<file path="config.mk">
export PLATFORM = ihp-sg13g2
export DESIGN_NAME = fetch_unit_flat
export DESIGN_NICKNAME = d
export VERILOG_FILES = /design/src/rtl/fetch_unit_if.sv /design/src/rtl/fetch_unit.sv /design/src/flat_wrapper.sv
export SDC_FILE = /design/constraint.sdc
export NUM_CORES = 1
export LEC_CHECK = 0
export BUFFER_PORTS_ARGS = -buffer_cell sg13g2_buf_4
export CORE_ASPECT_RATIO = 0.6
export CORE_MARGIN = 22
export CORE_UTILIZATION = 60
export CTS_CLUSTER_SIZE = 6
export DETAILED_ROUTE_END_ITERATION = 8
export PLACE_DENSITY_LB_ADDON = 0.3
export SETUP_SLACK_MARGIN = 0.2
export SLEW_MARGIN = 25
export SYNTH_ARGS = -nofsm -noshare
export SYNTH_HDL_FRONTEND = slang
export SYNTH_SLANG_ARGS = --single-unit
</file>
<file path="constraint.sdc">
create_clock -name clk -period 3 [get_ports clk]
set_input_delay 0.15 -clock clk [delete_from_list [all_inputs] [get_ports clk]]
set_output_delay 0.15 -clock clk [all_outputs]
set_load 0.05 [all_outputs]
</file>
<file path="src/rtl/fetch_unit_if.sv">
// rtl/fetch_unit_if.sv - fetch unit bus bundle: instruction-memory request/ack and decode-side instruction stream
//
// Signals:
//   redirect/target        : taken branch/jump and its next-PC address
//   imem_req/imem_addr     : registered fetch request to instruction memory
//   imem_ack/imem_data     : one-cycle completion pulse with the fetched word
//   instr/instr_pc         : instruction and its address at the buffer head
//   instr_valid/instr_ready: decode handshake on the buffer head
// Modports: master = fetch unit side, slave = memory/decode/branch side.
interface fetch_unit_if;
  logic        redirect;
  logic [31:0] target;
  logic        imem_req;
  logic [31:0] imem_addr;
  logic        imem_ack;
  logic [31:0] imem_data;
  logic [31:0] instr;
  logic [31:0] instr_pc;
  logic        instr_valid;
  logic        instr_ready;

  modport master (
    input  redirect, target, imem_ack, imem_data, instr_ready,
    output imem_req, imem_addr, instr, instr_pc, instr_valid
  );

  modport slave (
    output redirect, target, imem_ack, imem_data, instr_ready,
    input  imem_req, imem_addr, instr, instr_pc, instr_valid
  );
endinterface

</file>
<file path="src/rtl/fetch_unit.sv">
// rtl/fetch_unit.sv - instruction fetch unit with one outstanding request and a 2-entry {pc, instr} buffer
//
// Ports:
//   clk   : clock, all state updates on the rising edge
//   rst_n : asynchronous active-low reset
//   bus   : fetch_unit_if.master (redirect/target in, imem request out,
//           imem ack/data in, instruction stream out with valid/ready)
// Parameter RESET_PC is the first fetch address after reset.
module fetch_unit #(
  parameter logic [31:0] RESET_PC = 32'h0000_0000
) (
  input  logic          clk,
  input  logic          rst_n,
  fetch_unit_if.master  bus
);

  // FETCH: request outstanding (or about to be issued right after reset)
  // HOLD : no request, buffer full
  // DROP : request outstanding whose data is discarded because of a redirect
  typedef enum logic [1:0] {FETCH, HOLD, DROP} state_e;

  state_e      state_q, state_d;
  logic        req_q, req_d;
  logic [31:0] addr_q, addr_d;
  logic [31:0] pc_q, pc_d;
  logic [1:0]  count_q, count_d;
  logic        rd_ptr_q, rd_ptr_d;
  logic        wr_ptr_q, wr_ptr_d;
  logic [31:0] pc_mem_q [2];
  logic [31:0] pc_mem_d [2];
  logic [31:0] instr_mem_q [2];
  logic [31:0] instr_mem_d [2];

  logic ack_v;
  logic push;
  logic pop;

  always_comb begin
    state_d     = state_q;
    req_d       = req_q;
    addr_d      = addr_q;
    pc_d        = pc_q;
    rd_ptr_d    = rd_ptr_q;
    wr_ptr_d    = wr_ptr_q;
    pc_mem_d    = pc_mem_q;
    instr_mem_d = instr_mem_q;

    // An ack only counts against a request we actually have outstanding.
    ack_v = bus.imem_ack & req_q;
    pop   = (count_q != 2'd0) & bus.instr_ready & ~bus.redirect;
    push  = ack_v & (state_q == FETCH) & ~bus.redirect;

    if (push) begin
      pc_mem_d[wr_ptr_q]    = addr_q;
      instr_mem_d[wr_ptr_q] = bus.imem_data;
      wr_ptr_d              = ~wr_ptr_q;
      pc_d                  = addr_q + 32'd4;
    end
    if (pop) begin
      rd_ptr_d = ~rd_ptr_q;
    end
    count_d = count_q + {1'b0, push} - {1'b0, pop};

    if (bus.redirect) begin
      count_d  = 2'd0;
      rd_ptr_d = 1'b0;
      wr_ptr_d = 1'b0;
      pc_d     = {bus.target[31:2], 2'b00};
    end

    if (req_q && !ack_v) begin
      // Request still in flight: request/address must stay stable. A redirect
      // now means its data must be thrown away when it eventually returns.
      if (bus.redirect) begin
        state_d = DROP;
      end
    end else if (count_d != 2'd2) begin
      // Nothing in flight after this edge and room for the result: issue.
      req_d   = 1'b1;
      addr_d  = pc_d;
      state_d = FETCH;
    end else begin
      req_d   = 1'b0;
      state_d = HOLD;
    end
  end

  always_ff @(posedge clk or negedge rst_n) begin
    if (!rst_n) begin
      state_q     <= FETCH;
      req_q       <= 1'b0;
      addr_q      <= RESET_PC;
      pc_q        <= RESET_PC;
      count_q     <= 2'd0;
      rd_ptr_q    <= 1'b0;
      wr_ptr_q    <= 1'b0;
      pc_mem_q    <= '{default: 32'h0};
      instr_mem_q <= '{default: 32'h0};
    end else begin
      state_q     <= state_d;
      req_q       <= req_d;
      addr_q      <= addr_d;
      pc_q        <= pc_d;
      count_q     <= count_d;
      rd_ptr_q    <= rd_ptr_d;
      wr_ptr_q    <= wr_ptr_d;
      pc_mem_q    <= pc_mem_d;
      instr_mem_q <= instr_mem_d;
    end
  end

  assign bus.imem_req    = req_q;
  assign bus.imem_addr   = addr_q;
  assign bus.instr       = instr_mem_q[rd_ptr_q];
  assign bus.instr_pc    = pc_mem_q[rd_ptr_q];
  assign bus.instr_valid = (count_q != 2'd0);

endmodule

</file>
<file path="src/flat_wrapper.sv">
// flat-port wrapper written by rule: the top's interface ports become plain ports
module fetch_unit_flat 
#(
  parameter logic [31:0] RESET_PC = 32'h0000_0000
)
  (clk, rst_n, bus_redirect, bus_target, bus_imem_ack, bus_imem_data, bus_instr_ready, bus_imem_req, bus_imem_addr, bus_instr, bus_instr_pc, bus_instr_valid);
  fetch_unit_if bus_i ();
  input  logic clk;
  input  logic rst_n;
  input wire logic [$bits(bus_i.redirect)-1:0] bus_redirect;
  input wire logic [$bits(bus_i.target)-1:0] bus_target;
  input wire logic [$bits(bus_i.imem_ack)-1:0] bus_imem_ack;
  input wire logic [$bits(bus_i.imem_data)-1:0] bus_imem_data;
  input wire logic [$bits(bus_i.instr_ready)-1:0] bus_instr_ready;
  output wire logic [$bits(bus_i.imem_req)-1:0] bus_imem_req;
  output wire logic [$bits(bus_i.imem_addr)-1:0] bus_imem_addr;
  output wire logic [$bits(bus_i.instr)-1:0] bus_instr;
  output wire logic [$bits(bus_i.instr_pc)-1:0] bus_instr_pc;
  output wire logic [$bits(bus_i.instr_valid)-1:0] bus_instr_valid;
  assign bus_i.redirect = bus_redirect;
  assign bus_i.target = bus_target;
  assign bus_i.imem_ack = bus_imem_ack;
  assign bus_i.imem_data = bus_imem_data;
  assign bus_i.instr_ready = bus_instr_ready;
  assign bus_imem_req = bus_i.imem_req;
  assign bus_imem_addr = bus_i.imem_addr;
  assign bus_instr = bus_i.instr;
  assign bus_instr_pc = bus_i.instr_pc;
  assign bus_instr_valid = bus_i.instr_valid;
  fetch_unit #(.RESET_PC(RESET_PC)) u_core (.clk(clk), .rst_n(rst_n), .bus(bus_i));
endmodule
</file>
==> results of run 1 <==
==> worst max-delay path, cell delays in order <==
cell and delay (ns):
dlygate4sd3_1 0.36, buf_4 0.10, or2_1 0.13, nor2_1 0.18, buf_1 0.22, and2_1 0.29, buf_1 0.23, buf_1 0.27
mux2_2 0.23
==> cells by family after synthesis <==
group	synth area share
AO/OA/AOI/OAI	0.04465
AND/OR/NAND/NOR	0.07305
buffers and inverters	0.05755
XOR/XNOR	0.02039
multiplexers	0.2339
flip-flops	0.5705
==> power by group through the flow <==
stage / Combinational (W) / Clock (W) / Sequential [W]
2_1_floorplan: 0.00147 / 0 / 0.00490
3_3_place_gp: 0.00218 / 0 / 0.00487
3_5_place_dp: 0.00222 / 0 / 0.00492
4_1_cts: 0.00227 / 0.00241 / 0.00489
5_1_grt: 0.00238 / 0.00251 / 0.00495
6_report: 0.00224 / 0.00239 / 0.00489
==> layout by cell type, fill, tap and decap left out, types with 13 or more instances in the layout <==
cell,n
nand2b_1,13
buf_4,164
o21ai_1,29
nor2_1,17
buf_8,33
dfrbpq_1,199
xnor2_1,13
nand3_1,18
nor2b_1,13
nand2_1,20
dlygate4sd3_1,39
buf_1,100
buf_16,16
mux2_1,217
inv_1,18
a22oi_1,21
==> flip-flops by register name (all words and copies together), names as in the netlist <==
name / cells
u_core.count_q: 2
u_core.bus.imem_addr: 32
u_core.instr_mem_q: 64
u_core.pc_mem_q: 64
u_core.rd_ptr_q: 1
u_core.bus.imem_req: 1
u_core.state_q: 2
u_core.pc_q: 32
u_core.wr_ptr_q: 1
==> metal layers <==
metal	part of all wire	up-vias
Metal1	-	3326
Metal2	0.56	3136
Metal3	0.42	87
Metal4	0.012	0
Metal5	0	-
==> worst paths after layout <==
path	cells after the start	from	slack [ns]	endpoint
setup / recovery	9	bus_redirect	1.07	u_core.pc_mem_q[13]$_DFFE_PN0P_
hold / removal	3	bus_target[13]	0.03	u_core.pc_q[13]$_DFF_PN0_
setup reg to reg	7	u_core.bus.imem_req$_DFFE_PN0N_	1.12	u_core.pc_mem_q[13]$_DFFE_PN0P_
hold reg to reg	2	u_core.pc_q[2]$_DFF_PN0_	0.31	u_core.pc_q[2]$_DFF_PN0_
max in group asynchronous	5	rst_n	2.05	u_core.instr_mem_q[37]$_DFFE_PN0P_
min in group asynchronous	2	rst_n	0.12	u_core.pc_mem_q[11]$_DFFE_PN0P_
==> area by class of cell <==
| type | instances | area share |
|---|---|---|
| flip-flops and latches | 199 | 0.4537 |
| multi-input cells | 448 | 0.2959 |
| repair buffers | 307 | 0.1759 |
| clock inverters | 7 | 0.001773 |
| clock buffers | 49 | 0.07000 |
| inverters | 11 | 0.002786 |
==> per-stage QoR <==
step | utilization | hold slack (ns) | area, um2
4_1_cts | 0.7689 | 0.005599 | 21490
2_1_floorplan | - | 0.2470 | 17090
5_1_grt | 0.7689 | 0.01176 | 21490
3_3_place_gp | 0.6909 | 0.2883 | 19310
3_5_place_dp | 0.6909 | 0.3028 | 19310
6_report | 0.7689 | 0.02733 | 21490
==> flow_metrics.py, run 1 <==
metrics = {
    "power": {
        "combPwrFrac": 0.235,
        "pwr-share-seq": 0.514,
        "internal_power_w": 0.007215,
        "p_per_area_nw_per_um2": 443.0,
        "power_w": 0.009519,
        "leakagePower_nw": 613.8,
        "pwr-share-clk": 0.251,
        "switching_share": 0.2419,
        "p_switching_w": 0.002303,
        "peakVddDrop_mv": 4.345,
    },
    "timing": {
        "rsz0062_at_grt": "false",
        "drv_fanout": 1,
        "timing.fmax_mhz": 518.9,
        "worst_pin_slew_ns": 0.3622,
        "slew_headroom": 0.8555,
        "fin_skew_ns": 0.007605,
        "fin_crit_ns": 1.927,
        "period_share": 0.6424,
        "final-setup-viol-count": 0,
        "slew_violations": 0,
        "tns_ns": 0,
        "fin_ws_ns": 1.073,
        "hold_viol_final": 0,
    },
    "grt": {
        "grtUsagemetal2": 0.2555,
        "grt_max_degree": 17,
        "top_usage_layer": "Metal2",
        "grt_util_all_layers": 0.09869,
        "grt-ovfl-total": 0,
        "antenna_found_initial": 0,
        "grt_use_metal4": 0.0001909,
        "grt_pass1_wl_um": 53260,
        "grt_pass1_vias": 7147,
        "metal3_usage": 0.1508,
    },
    "route": {
        "wl_metal2_um": 19280,
        "routed_via_density": 6.414,
        "wl_metal4_um": 419,
        "postRouteAntennaNets": 0,
        "drcViolationCount": 0,
        "first_pass_iters": 4,
        "vias": 6549,
        "drt-initial-drc-count": 259,
        "routed-wl-metal3_um": 14510,
        "post_drt_wl_per_cell_um": 33.50,
        "routed_wl_um": 34210,
    },
    "status": {
        "violations": "max-fanout violations",
        "outcome": "complete, but fails checks",
    },
    "synth": {
        "syn_nets": 800,
        "postSynthAreaPerCell_um2": 23.38,
        "ys_seq_area_frac": 0.5705,
        "syn-instance-count": 731,
        "synth_area_um2": 17090,
        "synth_common_cells": "mux2_1 (217), dfrbpq_1 (199), o21ai_1 (29)",
        "yosys-top-cells-area": "dfrbpq_1 (57%), mux2_1 (23%), buf_8 (1.8%)",
        "yosysWarnings": 1,
        "yosys.area.top_type": "dfrbpq_1",
        "synth_seq_cells": 199,
        "synthFlopType": "dfrbpq_1",
        "synth_top_area_share": 0.5705,
        "synth_cell_types": 36,
        "synth.most_common_cell": "mux2_1",
    },
    "floorplanning": {
        "coreArea_um2": 27950,
        "fp.dieH_um": 174.7,
        "rows": 34,
        "start_util": 0.6115,
        "ios": 167,
        "die_w_um": 261.9,
        "taps": 0,
        "die_area_um2": 45760,
    },
    "clock_tree": {
        "cts-root-buf": "buf_8",
        "clkLatencyLatePin_ns": 0.37,
        "cts-hold-fix-buffers": 39,
        "ctsHtreeMaxLevel": 5,
        "clock-sinks": 199,
        "ctsResizeCount": 0,
        "cts_tree": "done",
        "cts_setup_buffers": 0,
        "clockBufferDepth": 3,
        "cts_buffers": 49,
        "path_clk_slew_ns": 0.03,
    },
    "place": {
        "placedCellCount": 926,
        "dp_slack_ns": 1.078,
        "gp_congestion": 0.5288,
        "place_hpwl_um": 26130,
        "port_buffers": 164,
    },
    "critical_path": {
        "required_ns": 3.25,
        "crit_fanout": 8,
        "critPathArrivalTime_ns": 2.18,
        "critical_path_class": "input pin to flip-flop",
        "start_kind": "input pin",
        "endpoint_kind": "flip-flop",
    },
    "finish": {
        "layout.nets": 1085,
        "fillCellCount": 1002,
        "diodes": 0,
        "layout.area.seq_um2": 9749,
        "area_growth_pct": 25.73,
        "final_cells": 1021,
        "multiInputGateArea_um2": 6358,
        "drive_above_1_share": 0.2204,
    },
    "hold_path": {
        "hp-class": "input pin to flip-flop",
    },
    "job": {
        "maxCapViolations": 0,
    },
}
Note: power is estimated with default switching activity, not from simulation.
==> run 2, diff against run 1 <==
ABC_AREA = 1   (was default)
CORE_UTILIZATION = 50   (was 60)
clock period = 1.57 ns   (was 3 ns; I/O delays follow)
==> run 2 against run 1 <==
Effect of this change: the flow finishes with violations (max-fanout violations, negative setup slack); sequential share of layout area decreased by 2.6 points; combinational power is 93% higher; highest routed layer unchanged; critical path depth rose by 15; critical endpoint is now u_core.bus.imem_addr[21]$_DFFE_PN0P_; via count rose by 17%; final area is 6.2% higher; largest power group unchanged.
==> flow_metrics.py, run 2 <==
metrics = {
    "status": {
        "violations": "max-fanout violations, negative setup slack",
        "outcome": "complete, but fails checks",
    },
    "timing": {
        "timing.fmax_mhz": 434.1,
        "period_share": 1.467,
        "fin_crit_ns": 2.304,
        "final-setup-viol-count": 33,
        "slew_violations": 0,
        "rsz0062_at_grt": "true",
        "slew_headroom": 0.8953,
        "worst_pin_slew_ns": 0.2625,
        "fin_ws_ns": -0.7337,
        "tns_ns": -15.44,
        "drv_fanout": 1,
        "fin_skew_ns": 0.01351,
        "hold_viol_final": 0,
    },
    "floorplanning": {
        "taps": 0,
        "ios": 167,
        "rows": 36,
        "die_w_um": 275.0,
        "die_area_um2": 50200,
        "coreArea_um2": 31420,
        "start_util": 0.5094,
        "fp.dieH_um": 182.6,
    },
    "synth": {
        "yosys-top-cells-area": "dfrbpq_1 (61%), nand2_1 (10%), o21ai_1 (8.5%)",
        "postSynthAreaPerCell_um2": 17.66,
        "synth_top_area_share": 0.6092,
        "synthFlopType": "dfrbpq_1",
        "synth_seq_cells": 199,
        "syn-instance-count": 906,
        "syn_nets": 975,
        "synth_common_cells": "nand2_1 (221), dfrbpq_1 (199), o21ai_1 (150)",
        "synth_cell_types": 20,
        "yosys.area.top_type": "dfrbpq_1",
        "ys_seq_area_frac": 0.6092,
        "synth.most_common_cell": "nand2_1",
        "yosysWarnings": 1,
        "synth_area_um2": 16000,
    },
    "place": {
        "gp_congestion": 0.5203,
        "place_hpwl_um": 26060,
        "port_buffers": 164,
    },
    "route": {
        "drt-initial-drc-count": 328,
        "post_drt_wl_per_cell_um": 26.72,
        "drcViolationCount": 0,
        "first_pass_iters": 4,
        "vias": 7690,
        "routed_via_density": 5.667,
        "postRouteAntennaNets": 0,
        "routed_wl_um": 36250,
    },
    "power": {
        "power_w": 0.01824,
        "leakagePower_nw": 751.6,
        "pwr-share-seq": 0.509,
        "internal_power_w": 0.01363,
        "switching_share": 0.2525,
        "p_switching_w": 0.004605,
        "p_per_area_nw_per_um2": 799.0,
        "combPwrFrac": 0.238,
        "pwr-share-clk": 0.254,
        "peakVddDrop_mv": 12.24,
    },
    "hold_path": {
        "hp-class": "input pin to flip-flop",
    },
    "grt": {
        "grt_util_all_layers": 0.09285,
        "grt_pass1_vias": 8134,
        "grt-ovfl-total": 0,
        "antenna_found_initial": 0,
        "grt_max_degree": 17,
        "grt_pass1_wl_um": 55230,
    },
    "critical_path": {
        "critPathArrivalTime_ns": 2.55,
        "required_ns": 1.81,
        "reg2reg_setup_slack_ns": -0.73,
        "start_kind": "flip-flop",
        "crit_fanout": 3,
        "endpoint_kind": "flip-flop",
        "critical_path_class": "flip-flop to flip-flop",
    },
    "finish": {
        "drive_above_1_share": 0.2476,
        "layout_common_cells": "nand2_1 (200), dfrbpq_1 (190), buf_4 (168)",
        "utilization": 0.7266,
        "reg_top3": "u_core.instr_mem_q x64, u_core.pc_mem_q x64",
        "area_growth_pct": 42.65,
        "fillCellCount": 1324,
        "diodes": 0,
        "layout.nets": 1418,
        "final_common_cell": "nand2_1",
    },
    "clock_tree": {
        "cts-root-buf": "buf_8",
        "clkLatencyLatePin_ns": 0.37,
        "ctsHtreeMaxLevel": 5,
        "path_clk_slew_ns": 0.03,
        "clock-sinks": 199,
        "clockBufferDepth": 3,
        "cts_buffers": 49,
        "cts_tree": "done",
    },
    "job": {
        "maxCapViolations": 0,
    },
}
run 2: changes by cell type after synthesis, sizes merged, moves of 14 or more:
cell and delta:
nand2 +201, inv +76, mux2 -156, o21ai +121, buf -22, nor2 +14
run 2: area by class of cell:
cell class | count | area (um2) | area share
inverter | 87 | 489.9 | 0.02146
timing repair buffer | 443 | 5418 | 0.2373
sequential | 199 | 9765 | 0.4278
clock inverter | 7 | 38.10 | 0.001669
clock buffer | 52 | 1526 | 0.06684
multi-input combinational | 569 | 5592 | 0.2450
run 2: timing repair:
item | 4_1_cts | 5_1_grt
gates resized for setup | 47 | 39
setup buffers | 33 | 15
setup endpoints to repair | 209 | 114
hold buffers | 62 | 1
endpoints found under the hold margin | 102 | 1
pin swaps | 3 | 12
run 2: critical path, cell delays in order, from the launching register on:
cell and delay, ns:
dfrbpq_2 0.18, nand3_1 0.12, nor3_2 0.11, nand4_1 0.12
buf_2 0.12, nor3_2 0.11, nand4_1 0.10, buf_2 0.11
nor3_2 0.09, nand4_1 0.16, buf_1 0.10, buf_1 0.06
buf_1 0.07, buf_1 0.07, buf_1 0.07, buf_2 0.08
buf_8 0.07, buf_8 0.07, nor2_2 0.05, inv_2 0.04
nand2_2 0.03, nand3_1 0.09, nand2_2 0.06, nand2_2 0.05
o21ai_1 0.04
run 2: cells by family (layout without fill, tap and decap cells):
logic type / after synthesis / in the layout / synth area share
multiplexers: 64 / 64 / 0.07257
flip-flops: 199 / 199 / 0.6092
buffers and inverters: 138 / 589 / 0.05272
XOR/XNOR: 3 / 3 / 0.002721
AO/OA/AOI/OAI: 196 / 196 / 0.1143
AND/OR/NAND/NOR: 306 / 306 / 0.1484
run 2: through the flow:
step / instance area, um2 / hold slack, ns / setup slack, ns / instances
finish: 22830 / 0.03213 / -0.7337 / 1357
global route: 22830 / 0.02773 / -0.8772 / 1357
CTS: 22490 / 0.0007939 / -0.6828 / 1341
detailed placement: 19420 / 0.2419 / -0.6916 / 1187
global placement: 19420 / 0.2499 / -0.5874 / 1187
floorplan: 16170 / 0.1755 / -0.8857 / 906
run 2: worst paths after layout:
kind                                                     startpoint                                   end  cells after the start
max in group asynchronous                                     rst_n  u_core.bus.imem_addr[12]$_DFFE_PN0P_                      4
min in group asynchronous                                     rst_n  u_core.bus.imem_addr[30]$_DFFE_PN0P_                      2
worst min register to register       u_core.pc_mem_q[6]$_DFFE_PN0P_        u_core.pc_mem_q[6]$_DFFE_PN0P_                      2
worst max-delay path            u_core.bus.imem_addr[2]$_DFFE_PN0P_  u_core.bus.imem_addr[21]$_DFFE_PN0P_                     24
worst max register to register  u_core.bus.imem_addr[2]$_DFFE_PN0P_  u_core.bus.imem_addr[21]$_DFFE_PN0P_                     24
worst min-delay path                                 bus_target[27]             u_core.pc_q[27]$_DFF_PN0_                      4
run 2: routing by layer:
| layer | track usage | vias up | wire length (um) |
|---|---|---|---|
| Metal3 | 0.1513 | 95 | 15850 |
| Metal1 | - | 4058 | - |
| Metal5 | 0 | - | 0 |
| Metal2 | 0.2286 | 3537 | 19890 |
| Metal4 | 0 | 0 | 514 |
run 2: power by group through the flow:
stage                     registers [W]  logic [W]  clock network, W
after global routing            0.00940    0.00467           0.00485
after detailed placement        0.00933    0.00408                 0
final                           0.00928    0.00433           0.00463
after floorplan                 0.00942    0.00236                 0
after CTS                       0.00928    0.00430           0.00464
after global placement          0.00930    0.00402                 0
==> run 3, diff against run 2 <==
CORE_UTILIZATION = 25   (was 50)
MAX_ROUTING_LAYER = Metal4   (was default)
PLACE_DENSITY = 0.53   (was default)
PLACE_DENSITY_LB_ADDON = default   (was 0.3)
==> run 3 against run 2 <==
Effect of this change: the flow still finishes with violations (max-fanout violations, negative setup slack); largest power group unchanged; register-to-register slack got worse by 0.11 ns; critical path type unchanged; critical path depth down 4; non-clock buffer count down 16; wire length grew 5.1%; final area is 3.1% higher; combinational power hardly changed; power increased by 9.4%.
==> flow_metrics.py, run 3 (same netlist as run 2, synthesis figures left out) <==
metrics = {
    "critical_path": {
        "crit_fanout": 4,
        "crit_end": "u_core.bus.imem_addr[27]$_DFFE_PN0P_",
        "setup.worst_path.start": "u_core.bus.imem_addr[3]$_DFFE_PN0P_",
        "start_kind": "flip-flop",
        "critPathArrivalTime_ns": 2.58,
        "required_ns": 1.74,
        "timing.rr.start": "u_core.bus.imem_addr[3]$_DFFE_PN0P_",
        "endpoint_kind": "flip-flop",
        "critical_path_class": "flip-flop to flip-flop",
        "reg2reg_depth": 20,
        "reg2reg_setup_slack_ns": -0.84,
        "reg2reg_to": "u_core.bus.imem_addr[27]$_DFFE_PN0P_",
    },
    "finish": {
        "layout_common_cells": "nand2_1 (200), dfrbpq_1 (190), buf_4 (181)",
        "layout.area.seq_um2": 9765,
        "multiInputGateArea_um2": 5614,
        "layout.nets": 1402,
        "diodes": 0,
        "final_common_cell": "nand2_1",
        "reg_top3": "u_core.instr_mem_q x64, u_core.pc_mem_q x64",
        "area_growth_pct": 47.13,
        "fillCellCount": 3917,
        "drive_above_1_share": 0.2689,
    },
    "place": {
        "place_hpwl_um": 29190,
        "gp_congestion": 0.6075,
        "dp_slack_ns": -0.7755,
        "port_buffers": 164,
    },
    "power": {
        "leakagePower_nw": 2663,
        "combPwrFrac": 0.216,
        "pwr-share-seq": 0.464,
        "switching_share": 0.2416,
        "pwr-share-clk": 0.320,
        "power_w": 0.01996,
        "p_switching_w": 0.004822,
        "peakVddDrop_mv": 56.48,
        "p_per_area_nw_per_um2": 847.8,
        "internal_power_w": 0.01514,
    },
    "timing": {
        "rsz0062_at_grt": "true",
        "hold_viol_final": 0,
        "fin_crit_ns": 2.409,
        "fin_ws_ns": -0.8391,
        "hold_slack_ns": 0.03518,
        "drv_fanout": 1,
        "tns_ns": -17.10,
        "slew_headroom": 0.8953,
        "worst_pin_slew_ns": 0.2625,
        "timing.fmax_mhz": 415.1,
        "fin_skew_ns": 0.005766,
        "slew_violations": 0,
        "period_share": 1.534,
        "final-setup-viol-count": 34,
    },
    "clock_tree": {
        "cts-root-buf": "buf_16",
        "clkLatencyLatePin_ns": 0.30,
        "path_clk_slew_ns": 0.02,
        "cts_tree": "done",
        "cts_buffers": 49,
        "clockBufferDepth": 3,
        "ctsHtreeMaxLevel": 5,
        "clock-sinks": 199,
    },
    "status": {
        "violations": "max-fanout violations, negative setup slack",
        "outcome": "complete, but fails checks",
    },
    "route": {
        "postRouteAntennaNets": 0,
        "routed-wl-metal3_um": 17390,
        "wl_metal2_um": 20640,
        "vias": 7455,
        "routed_wl_um": 38100,
        "wl_metal4_um": 70,
        "post_drt_wl_per_cell_um": 28.45,
        "drcViolationCount": 0,
        "drt-initial-drc-count": 257,
        "routed_via_density": 5.568,
        "first_pass_iters": 4,
    },
    "floorplanning": {
        "coreArea_um2": 62920,
        "rows": 51,
        "ios": 167,
        "taps": 0,
        "start_util": 0.2543,
        "fp.dieH_um": 240.0,
        "die_w_um": 370.6,
        "die_area_um2": 88940,
    },
    "grt": {
        "grt_pass1_wl_um": 58260,
        "grt_util_all_layers": 0.07866,
        "antenna_found_initial": 0,
        "grt_max_degree": 17,
        "grt-ovfl-total": 0,
        "grt_pass1_vias": 8317,
    },
    "hold_path": {
        "hp-class": "input pin to flip-flop",
    },
    "job": {
        "maxCapViolations": 0,
    },
}
==> run 3: cell count changes in the layout (fill, tap and decap cells not counted), sizes merged <==
cell	before	now
buf	432	426
dlygate4sd3	63	51
==> run 3: stage by stage <==
step	area [um2]	instances	util
floorplan	16170	906	-
global placement	19610	1185	0.3116
detailed placement	19610	1185	0.3116
CTS	23170	1317	0.3682
global route	23550	1339	0.3742
finish	23550	1339	0.3742
==> run 3: power by group through the flow <==
| stage | logic, W | clock network (W) | registers (W) |
|---|---|---|---|
| 6_report | 0.00431 | 0.00639 | 0.00927 |
| 5_1_grt | 0.00469 | 0.00668 | 0.00938 |
| 4_1_cts | 0.00434 | 0.00647 | 0.00928 |
| 3_5_place_dp | 0.00415 | 0 | 0.00932 |
| 3_3_place_gp | 0.00413 | 0 | 0.00930 |
| 2_1_floorplan | 0.00236 | 0 | 0.00942 |
==> run 3: repair_timing <==
item | in CTS | in global routing
pin swaps | 1 | 11
setup buffers | 24 | 22
hold buffers | 51 | 0
endpoints found under the setup margin | 144 | 150
endpoints found under the hold margin | 83 | 0
resized for setup | 41 | 50
==> run 3: metal layers <==
| metal | vias up | global-route usage | share of wire |
|---|---|---|---|
| Metal4 | 0 | 0 | 0.0018 |
| Metal5 | - | - | 0 |
| Metal1 | 4032 | - | - |
| Metal2 | 3395 | 0.1343 | 0.54 |
| Metal3 | 28 | 0.09679 | 0.46 |
==> run 3: area by class of cell <==
| cell class | instances | share of cell area |
|---|---|---|
| sequential | 199 | 0.4147 |
| timing repair buffer | 427 | 0.2297 |
| inverter | 87 | 0.02081 |
| clock inverter | 7 | 0.001618 |
| multi-input combinational | 569 | 0.2384 |
| clock buffer | 50 | 0.09471 |
==> run 3: worst min-delay path by stage <==
stage | start | end | slack (ns) | cells after the start
floorplan | rst_n | u_core.bus.imem_addr[0]$_DFFE_PN0P_ | 0.18 | 0
global placement | bus_imem_data[1] | u_core.instr_mem_q[33]$_DFFE_PN0P_ | 0.27 | 3
detailed placement | bus_imem_data[4] | u_core.instr_mem_q[36]$_DFFE_PN0P_ | 0.28 | 3
CTS | bus_target[13] | u_core.pc_q[13]$_DFF_PN0_ | 0.002 | 3
global route | bus_target[8] | u_core.pc_q[8]$_DFF_PN0_ | 0.02 | 3
finish | bus_target[28] | u_core.pc_q[28]$_DFF_PN0_ | 0.04 | 3
==> run 3: critical path: stages, from the launching register on <==
cell and delay [ns]:
dfrbpq_2 0.18, nand3_1 0.11, nor3_2 0.12, nand4_1 0.14, buf_2 0.13, nor3_2 0.11
nand4_1 0.13, buf_2 0.12, nor3_2 0.11, nand4_1 0.16, nor3_2 0.12, nand4_1 0.19
nor3_2 0.16, buf_8 0.12, buf_2 0.07, nand2_2 0.05, buf_1 0.07, nand3_1 0.04
nand2_1 0.07, nand2_1 0.04, o21ai_1 0.04
